<file path="src/rtl/nx1_slot_host.sv">
// -----------------------------------------------------------------------------
// nx1_slot_host
//   Initiator side of the x1 expansion slot bus. Turns one CPU-side request
//   (memory or io, read or write) into a complete slot bus cycle:
//     IDLE -> SETUP -> STROBE -> [WAIT] -> HOLD -> DONE -> IDLE
//   Cards may stretch the cycle with slot_exwait_n, shorten the strobe with
//   slot_fastcycle, and a wait timeout forces completion with open-bus data.
//
// Ports
//   slot_sysclk      system clock
//   slot_reset_n     asynchronous active-low reset
//   slot_syscke      tick enable; every state/counter update waits for it,
//                    except DONE, which lasts exactly one sysclk
//   cpu_req/we/io/m1 request level and attributes, held until cpu_ack
//   cpu_addr/wdata   request address / write data
//   cpu_rdata        read data, valid with cpu_ack (unchanged by writes)
//   cpu_ack          one-sysclk completion pulse
//   cpu_timeout      sticky flag: some cycle ended by timeout
//   slot_addr/wdata  slot address / write data, held from SETUP to DONE
//   slot_mreq_n, slot_ioreq_n, slot_rd_n, slot_wr_n, slot_m1_n  slot strobes
//   slot_exio        io cycle active on the slot
//   slot_rdata/valid card read data and its valid qualifier
//   slot_exwait_n    card wait request (low = stretch)
//   slot_fastcycle   card asks for a one-tick strobe
// -----------------------------------------------------------------------------
module nx1_slot_host #(
  parameter int          P_STROBE  = 2,
  parameter int          P_TIMEOUT = 255,
  parameter logic [7:0]  P_OPENBUS = 8'hFF
) (
  input  logic        slot_sysclk,
  input  logic        slot_reset_n,
  input  logic        slot_syscke,
  input  logic        cpu_req,
  input  logic        cpu_we,
  input  logic        cpu_io,
  input  logic        cpu_m1,
  input  logic [15:0] cpu_addr,
  input  logic [7:0]  cpu_wdata,
  output logic [7:0]  cpu_rdata,
  output logic        cpu_ack,
  output logic        cpu_timeout,
  output logic [15:0] slot_addr,
  output logic [7:0]  slot_wdata,
  output logic        slot_mreq_n,
  output logic        slot_ioreq_n,
  output logic        slot_rd_n,
  output logic        slot_wr_n,
  output logic        slot_m1_n,
  output logic        slot_exio,
  input  logic [7:0]  slot_rdata,
  input  logic        slot_valid,
  input  logic        slot_exwait_n,
  input  logic        slot_fastcycle
);

  // Strobe counter holds 0..P_STROBE-1; wait counter is at least 8 bits and
  // wide enough to reach P_TIMEOUT.
  localparam int SCW = (P_STROBE > 1) ? $clog2(P_STROBE) : 1;
  localparam int WCW = ($clog2(P_TIMEOUT + 1) > 8) ? $clog2(P_TIMEOUT + 1) : 8;

  typedef enum logic [2:0] {
    S_IDLE,
    S_SETUP,
    S_STROBE,
    S_WAIT,
    S_HOLD,
    S_DONE
  } state_t;

  state_t          state_q, state_d;
  logic [15:0]     addr_q;
  logic [7:0]      wdata_q;
  logic            we_q, io_q, m1_q;
  logic [SCW-1:0]  scnt_q, scnt_d;
  logic [WCW-1:0]  wcnt_q, wcnt_d;
  logic            tmo_q, tmo_d;        // this cycle is ending by timeout
  logic [7:0]      rdata_q, rdata_d;
  logic            timeout_q, timeout_d;
  logic            latch_en;

  logic [WCW-1:0]  wcnt_inc;
  logic [7:0]      cap_data;
  logic            strobe_end;

  assign cap_data = slot_valid ? slot_rdata : P_OPENBUS;
  // Saturating increment so a huge P_TIMEOUT can never wrap the counter.
  assign wcnt_inc = (wcnt_q == '1) ? wcnt_q : wcnt_q + WCW'(1);
  // Fast cycles are only honoured on the first strobe tick.
  assign strobe_end = ((scnt_q == '0) && slot_fastcycle) ||
                      (scnt_q == SCW'(P_STROBE - 1));

  always_comb begin
    state_d   = state_q;
    scnt_d    = scnt_q;
    wcnt_d    = wcnt_q;
    tmo_d     = tmo_q;
    rdata_d   = rdata_q;
    timeout_d = timeout_q;
    latch_en  = 1'b0;

    case (state_q)
      S_IDLE: begin
        if (slot_syscke && cpu_req) begin
          latch_en = 1'b1;
          state_d  = S_SETUP;
        end
      end

      S_SETUP: begin
        if (slot_syscke) begin
          scnt_d  = '0;
          wcnt_d  = '0;
          tmo_d   = 1'b0;
          state_d = S_STROBE;
        end
      end

      S_STROBE: begin
        if (slot_syscke) begin
          if (strobe_end) begin
            if (!slot_exwait_n) begin
              state_d = S_WAIT;
            end else begin
              state_d = S_HOLD;
              // Read data is sampled while rd_n is still low.
              if (!we_q) rdata_d = cap_data;
            end
          end else begin
            scnt_d = scnt_q + SCW'(1);
          end
        end
      end

      S_WAIT: begin
        if (slot_syscke) begin
          // A released wait wins over a timeout on the same tick.
          if (slot_exwait_n) begin
            state_d = S_HOLD;
            if (!we_q) rdata_d = cap_data;
          end else begin
            wcnt_d = wcnt_inc;
            if (wcnt_inc >= WCW'(P_TIMEOUT)) begin
              state_d = S_HOLD;
              tmo_d   = 1'b1;
              if (!we_q) rdata_d = P_OPENBUS;
            end
          end
        end
      end

      S_HOLD: begin
        if (slot_syscke) begin
          state_d = S_DONE;
          if (tmo_q) timeout_d = 1'b1;
        end
      end

      S_DONE: begin
        // Ack is a single sysclk regardless of the tick enable.
        state_d = S_IDLE;
      end

      default: state_d = S_IDLE;
    endcase
  end

  always_ff @(posedge slot_sysclk or negedge slot_reset_n) begin
    if (!slot_reset_n) begin
      state_q   <= S_IDLE;
      addr_q    <= '0;
      wdata_q   <= '0;
      we_q      <= 1'b0;
      io_q      <= 1'b0;
      m1_q      <= 1'b0;
      scnt_q    <= '0;
      wcnt_q    <= '0;
      tmo_q     <= 1'b0;
      rdata_q   <= '0;
      timeout_q <= 1'b0;
    end else begin
      state_q   <= state_d;
      scnt_q    <= scnt_d;
      wcnt_q    <= wcnt_d;
      tmo_q     <= tmo_d;
      rdata_q   <= rdata_d;
      timeout_q <= timeout_d;
      if (latch_en) begin
        addr_q  <= cpu_addr;
        wdata_q <= cpu_wdata;
        we_q    <= cpu_we;
        io_q    <= cpu_io;
        m1_q    <= cpu_m1;
      end
    end
  end

  // Output decode from registered state only, so the async reset pulls
  // every strobe inactive in the same cycle it is asserted.
  logic strobe_on, cyc_on;
  assign strobe_on = (state_q == S_STROBE) || (state_q == S_WAIT);
  assign cyc_on    = (state_q == S_SETUP) || strobe_on;

  assign slot_mreq_n  = ~(strobe_on & ~io_q);
  assign slot_ioreq_n = ~(strobe_on &  io_q);
  assign slot_rd_n    = ~(strobe_on & ~we_q);
  assign slot_wr_n    = ~(strobe_on &  we_q);
  assign slot_m1_n    = ~(cyc_on & m1_q);
  assign slot_exio    = cyc_on & io_q;
  assign slot_addr    = addr_q;
  assign slot_wdata   = wdata_q;
  assign cpu_rdata    = rdata_q;
  assign cpu_ack      = (state_q == S_DONE);
  assign cpu_timeout  = timeout_q;

endmodule

</file>
<file path="config.mk">
export PLATFORM = ihp-sg13g2
export DESIGN_NAME = nx1_slot_host
export DESIGN_NICKNAME = d
export VERILOG_FILES = /design/src/rtl/nx1_slot_host.sv
export SDC_FILE = /design/constraint.sdc
export NUM_CORES = 1
export LEC_CHECK = 0
export BUFFER_PORTS_ARGS = -buffer_cell sg13g2_buf_4
export CAP_MARGIN = 30
export CORE_MARGIN = 17
export CORE_UTILIZATION = 30
export DETAILED_ROUTE_END_ITERATION = 16
export SLEW_MARGIN = 20
export SYNTH_ARGS = -nofsm -noshare
export SYNTH_HDL_FRONTEND = slang
export SYNTH_SLANG_ARGS = --single-unit
</file>
<file path="constraint.sdc">
create_clock -name slot_sysclk -period 1.1 [get_ports slot_sysclk]
set_input_delay 0.22 -clock slot_sysclk [delete_from_list [all_inputs] [get_ports slot_sysclk]]
set_output_delay 0.22 -clock slot_sysclk [all_outputs]
set_load 0.01 [all_outputs]
</file>
==> impl_metrics.yaml, run 1 <==
outcome:
  outcome: "complete, no violations"
sta:
  fin_tns_setup_ns: 0
  period_share: 0.9503
  period_minus_slack_ns: 1.045
  rsz0062_at_grt: "yes"
  hold_viol_final: 0
  clock_skew_ns: 0.005402
  slew_headroom: 0.9111
  fmax_mhz: 956.7
  slew_violations: 0
  drv_fanout: 0
  setup_viol: 0
  tightest_slew_ns: 0.2229
floorplan:
  fp.coreArea_sq_mm: 0.01328
  die_h_um: 151.9
  start_util: 0.3138
  io_pins: 82
  die_x_um: 151.9
  rows: 30
  die-area_sq_mm: 0.02306
  taps: 0
critical_path:
  crit_start: "state_q[1]"
  cp_max_fo: 4
  start_kind: "flop"
  cp_data_arrival_time_ns: 0.83
  endpoint_kind: "output port"
  cp_slowest_stage_delay_ns: 0.20
  cp_cell_sequence: "or2_2 > and2_2 > and2_1 > buf_4"
  path_buf_inv: 1
  crit_required_ns: 0.88
  reg2reg_from: "state_q[1]"
  critical_path.top_delay_family: "simple AND/OR/NAND/NOR gates"
  criticalPathCategory: "reg -> out"
  crit_slowest_cell: "dfrbpq_2"
power:
  cellLeakagePower_nw: 511.4
  p_total_w: 0.006777
  power_density_mw_per_mm2: 1171
  peakVddDrop_mv: 13.90
global_route:
  grt_pass1_wl_um: 13810
  overflow: 0
  grt_pass1_vias: 2086
  grt_max_degree: 9
  grt.metal3_usage: 0.09514
  antenna_found_initial: 0
  global_route.usage.metal4: 0
  use_metal2: 0.1176
  busiest_layer: "Metal2"
  grt_usage: 0.05264
cells_and_area:
  final_layout_size_suffix_gt1_frac: 0.3593
  diodes: 0
  fin_util: 0.4359
  fin_area_sq_mm: 0.005790
  num-nets-final: 371
  syn2layout_area_growth_pct: 38.92
detailed_routing:
  viasPerCell: 5.620
  vias: 1877
  drt-initial-drc-count: 46
  ant_nets: 0
  wl_um: 8599
  drc: 0
  first_pass_iters: 4
  post_drt_wl_per_cell_um: 25.75
clock_tree:
  clock_latency_ns: 0.23
  htreeDepth: 3
  cts_sinks: 49
  ctsHoldBuffers: 0
  clk_pin_slew_ns: 0.05
  cts_tree: "built"
  cts_max_path_buffers: 2
  cts_inserted_buffers: 9
  cts_root_buffer: "buf_4"
min_path:
  min_from: "slot_rdata[3]"
  hp-class: "in -> reg"
synth:
  synth_seq_cells: 49
  synth_area_sq_mm: 0.004168
  yosysWarnings: 1
  ys_seq_area_frac: 0.5760
  synthCells: 210
  syn_area_per_cell_sq_um: 19.85
  synth_nets: 252
  ys_types: 30
  synth_ff_type: "dfrbpq_1"
place:
  postPlaceCellArea_sq_mm: 0.005527
  gp_congestion: 0.5545
  port_buffers: 81
  hpwl_um: 7033
flow_run:
  drv_cap: 0
## worst reg2reg max path, stage delays in order, from the launching register on
cell and delay (ns):
dfrbpq_2 0.21, buf_1 0.09, buf_1 0.09, nand2b_1 0.11, nor2_2 0.16, buf_1 0.12, nand3b_1 0.09, nand3_1 0.06
## registers in the layout, summed over array words and instances, names as in the netlist
| signal | cells |
|---|---|
| m1_q | 1 |
| cpu_rdata | 8 |
| io_q | 1 |
| we_q | 1 |
| slot_addr | 16 |
| state_q | 3 |
| slot_wdata | 8 |
| cpu_timeout | 1 |
| scnt_q | 1 |
| tmo_q | 1 |
| wcnt_q | 8 |
## layout by cell type (no fill, tap or decap), drive strengths merged, types with 3 or more instances in the layout
cell type  count
nand2b        10
nand2          8
dfrbpq        49
inv           33
a22oi         11
o21ai         14
nand3          3
nand3b         3
mux2          28
or2            4
a21o           5
buf          123
nor2          12
nor3           5
a21oi         11
and2           5
## cell usage after synthesis, types with 3 or more instances
library cell,count,share of area
a21o_1,5,0.015
a21oi_1,11,0.024
a22oi_1,11,0.029
and2_1,5,0.011
buf_8,4,0.023
dfrbpq_1,49,0.58
inv_1,26,0.034
mux2_1,27,0.12
nand2_1,8,0.014
nand2b_1,9,0.020
nand3_1,3,0.0065
nand3b_1,3,0.0091
nor2_1,11,0.019
nor3_1,4,0.0087
o21ai_1,14,0.030
## kinds of logic (layout without fill, tap and decap cells)
family	after synthesis	in the layout	share of synthesized area
buf+inv	32	156	0.06357
simple gates	60	60	0.1398
mux	28	28	0.1223
flops	49	49	0.5760
compound gates	41	41	0.09830
## layer usage
layer | vias to the layer above | routed length, um
Metal2 | 863 | 4201
Metal5 | - | 0
Metal1 | 1003 | -
Metal3 | 11 | 4360
Metal4 | 0 | 37
## final timing paths
| path | to | slack, ns | depth (start not counted) |
|---|---|---|---|
| max | slot_exio | 0.05 | 4 |
| min | cpu_rdata[3] | 0.16 | 3 |
| max reg2reg | wcnt_q[5] | 0.07 | 7 |
| min reg2reg | cpu_rdata[2] | 0.29 | 2 |
| max in group asynchronous | cpu_rdata[2] | 0.57 | 3 |
| min in group asynchronous | slot_addr[3] | 0.20 | 1 |
## area by class of cell
class,instances,area (sq um)
inverter,26,148.8
sequential,49,2406
fill,790,7492
multi-input combinational,129,1524
clock buffer,9,130.6
clock inverter,7,38.10
timing repair buffer,114,1542
## repair_timing
action | CTS | global route
endpoints found under the setup margin | 3 | 12
gates resized for setup | 4 | 6
setup buffers | 4 | 3
pin swaps | 0 | 3
## through the flow
step / setup slack, ns / hold WS (ns) / instances
after floorplan: 0.1618 / 0.2703 / 210
after global placement: 0.06253 / 0.2764 / 311
after detailed placement: 0.02137 / 0.2797 / 311
after CTS: 0.01455 / 0.1503 / 331
after global routing: -0.008972 / 0.1391 / 334
final: 0.05470 / 0.1618 / 334
## power by group
part,internal (W),switching [W]
Combinational,0.00143,0.000898
Sequential,0.00343,0.000309
Clock,0.000320,0.000381
Note: power is estimated with default switching activity, not from simulation.
==> inputs of run 2 (changes only) <==
Settings changed: ABC_AREA set to 1.
==> run 2 against run 1 <==
  * The run now ends with setup timing unresolved
  * Area after synthesis grew 3.2%
  * Sequential power is essentially flat
  * Register-to-register slack got worse by 0.35 ns
  * Synthesized cell count up 16%
  * Hold slack improved by 0.0021 ns
  * Largest cell class unchanged
  * Final area is 9.8% higher
  * Final cell count up 20%
  * First-iteration DRC count increased by 120%
  * Fmax down 24%
  * Clock skew rose by 0.0027 ns
  * Clock power is 3.7% higher
  * Largest power group unchanged
  * Combinational power up 11%
  * Critical endpoint is now cpu_rdata[5]
==> impl_metrics.yaml, run 2 <==
sta:
  whs_ns: 0.1638
  period_minus_slack_ns: 1.377
  slew_violations: 0
  fmax_mhz: 726.4
  setup_viol: 12
  period_share: 1.251
  tightest_slew_ns: 0.2309
  hold_viol_final: 0
  fin_ws_ns: -0.2766
  slew_headroom: 0.9079
  clock_skew_ns: 0.008127
  rsz0062_at_grt: "yes"
  drv_fanout: 0
cells_and_area:
  fin_util: 0.4556
  fin_area_sq_mm: 0.006356
  syn2layout_area_growth_pct: 47.74
  diodes: 0
  layout_common_cells: "buf_4 (93), dfrbpq_1 (44), buf_1 (41)"
  final_layout_size_suffix_gt1_frac: 0.3965
  layout_commonest_cell: "buf_4"
  largest_reg_flops: 16
  num-nets-final: 438
detailed_routing:
  wl_um: 9412
  first_pass_iters: 4
  ant_nets: 0
  drt-initial-drc-count: 102
  vias: 2105
  viasPerCell: 5.249
  post_drt_wl_per_cell_um: 23.47
  drc: 0
synth:
  syn_area_per_cell_sq_um: 17.63
  ys_types: 24
  synth_most_common_cell: "dfrbpq_1"
  synth_area_sq_mm: 0.004302
  synthCells: 244
  synth_ff_type: "dfrbpq_1"
  synth_top_cells_by_area: "dfrbpq_1 (56%), mux2_1 (11%), nand2_1 (6.7%), o21ai_1 (4.6%), a21oi_1 (3.8%)"
  synth_commonest_cells: "dfrbpq_1 (49), nand2_1 (40), mux2_1 (25)"
  synth_nets: 286
  yosys.area.top_type: "dfrbpq_1"
  yosysTopAreaCellShare: 0.5580
  synth_seq_cells: 49
  yosysWarnings: 1
  ys_seq_area_frac: 0.5580
power:
  seqPwrFrac: 0.532
  p_clk_frac: 0.103
  p_comb_frac: 0.365
  p_int_w: 0.005286
  cellLeakagePower_nw: 515.0
  p_sw_w: 0.001789
  switching_share: 0.2528
  power_density_mw_per_mm2: 1113
  peakVddDrop_mv: 13.03
clock_tree:
  cts_max_path_buffers: 2
  cts_sinks: 49
  cts_inserted_buffers: 9
  clock_latency_ns: 0.23
  ctsHoldBuffers: 0
  htreeDepth: 3
  cts_tree: "built"
  clk_pin_slew_ns: 0.05
  cts_root_buffer: "buf_4"
place:
  gp_congestion: 0.5255
  port_buffers: 81
  postPlaceCellArea_sq_mm: 0.005922
  hpwl_um: 7487
outcome:
  outcome: "finished with violations"
  violations: "setup timing"
critical_path:
  cp_slowest_stage_delay_ns: 0.21
  crit_required_ns: 1.22
  path_buf_inv: 1
  start_kind: "flop"
  crit_path_frequent_cell: "nand2_2"
  reg2reg_depth: 11
  cp_data_arrival_time_ns: 1.50
  critical_path.top_delay_family: "simple AND/OR/NAND/NOR gates"
  cp_cell_sequence: "nand3_1 > nor3_2 > nand4_1 > nand2_1 > nor2b_2 > nand2_2 > nand2_2 > nand2_2 > buf_8 > nand2_2 > nand2_2"
  crit_cells: 11
  criticalPathCategory: "reg -> reg"
  cp_max_fo: 8
  crit_slowest_cell: "dfrbpq_2"
  endpoint_kind: "flop"
floorplan:
  fp.coreArea_sq_mm: 0.01395
  rows: 31
  die_x_um: 153.8
  start_util: 0.3084
  taps: 0
  die-area_sq_mm: 0.02364
  io_pins: 82
  die_h_um: 153.8
global_route:
  grt_max_degree: 9
  grt_pass1_vias: 2249
  overflow: 0
  grt_pass1_wl_um: 14350
  grt_usage: 0.05349
  antenna_found_initial: 0
flow_run:
  drv_cap: 0
min_path:
  hold_depth: 3
  hp-class: "in -> reg"
-- run 2: worst register-to-register path: stages (launching register included) --
cell and delay, ns:
dfrbpq_2 0.21, nand3_1 0.13, nor3_2 0.16, nand4_1 0.19, nand2_1 0.09, nor2b_2 0.13
nand2_2 0.06, nand2_2 0.07, nand2_2 0.06, buf_8 0.10, nand2_2 0.03, nand2_2 0.04
-- run 2: logic make-up after synthesis --
| group | Yosys count | synth area share |
|---|---|---|
| multiplexers | 25 | 0.1054 |
| AO/OA/AOI/OAI | 40 | 0.08435 |
| buffers and inverters | 26 | 0.04007 |
| flip-flops | 49 | 0.5580 |
| AND/OR/NAND/NOR | 102 | 0.2054 |
| XOR/XNOR | 2 | 0.006748 |
-- run 2: power by group through the flow --
stage	Combinational [W]	Sequential [W]	Clock [W]
5_1_grt	0.00281	0.00383	0.000819
2_1_floorplan	0.000927	0.00381	0
4_1_cts	0.00239	0.00375	0.000748
3_5_place_dp	0.00238	0.00377	0
3_3_place_gp	0.00234	0.00376	0
6_report	0.00258	0.00377	0.000728
-- run 2: metrics by stage --
stage               setup TNS (ns)  total power [W]  instances  setup slack [ns]
finish                      -3.074         0.007075        401           -0.2766
floorplan                   -1.097         0.004735        244           -0.1022
detailed placement          -1.941         0.006144        374           -0.2009
CTS                         -2.244         0.006893        391           -0.2105
global placement            -1.605         0.006105        374           -0.1515
global route                -5.109         0.007467        401           -0.4173
-- run 2: layer usage --
metal	up-vias	GRT usage	routed length [um]
Metal5	-	0	0
Metal2	916	0.1294	5090
Metal1	1168	-	-
Metal4	0	0	135
Metal3	21	0.08900	4186
-- run 2: area by class of cell --
class                   count  area (sq um)
clock inverters             7         38.10
clock buffers               9         130.6
fillers                   859          7593
repair buffers            147          1833
flip-flops and latches     49          2410
inverters                  20         119.8
multi-input cells         169          1825
-- run 2: what timing repair did --
action,CTS,global route
setup buffers,2,11
endpoints found under the setup margin,17,41
pin swaps,4,13
resized for setup,6,34
-- run 2: final timing paths --
kind                           endpoint  slack [ns]          from
max reg2reg                cpu_rdata[5]       -0.28     wcnt_q[1]
min reg2reg                 cpu_timeout        0.29   cpu_timeout
max in group asynchronous  slot_addr[4]        0.54  slot_reset_n
min in group asynchronous          m1_q        0.19  slot_reset_n
max                        cpu_rdata[5]       -0.28     wcnt_q[1]
min                                we_q        0.16        cpu_we
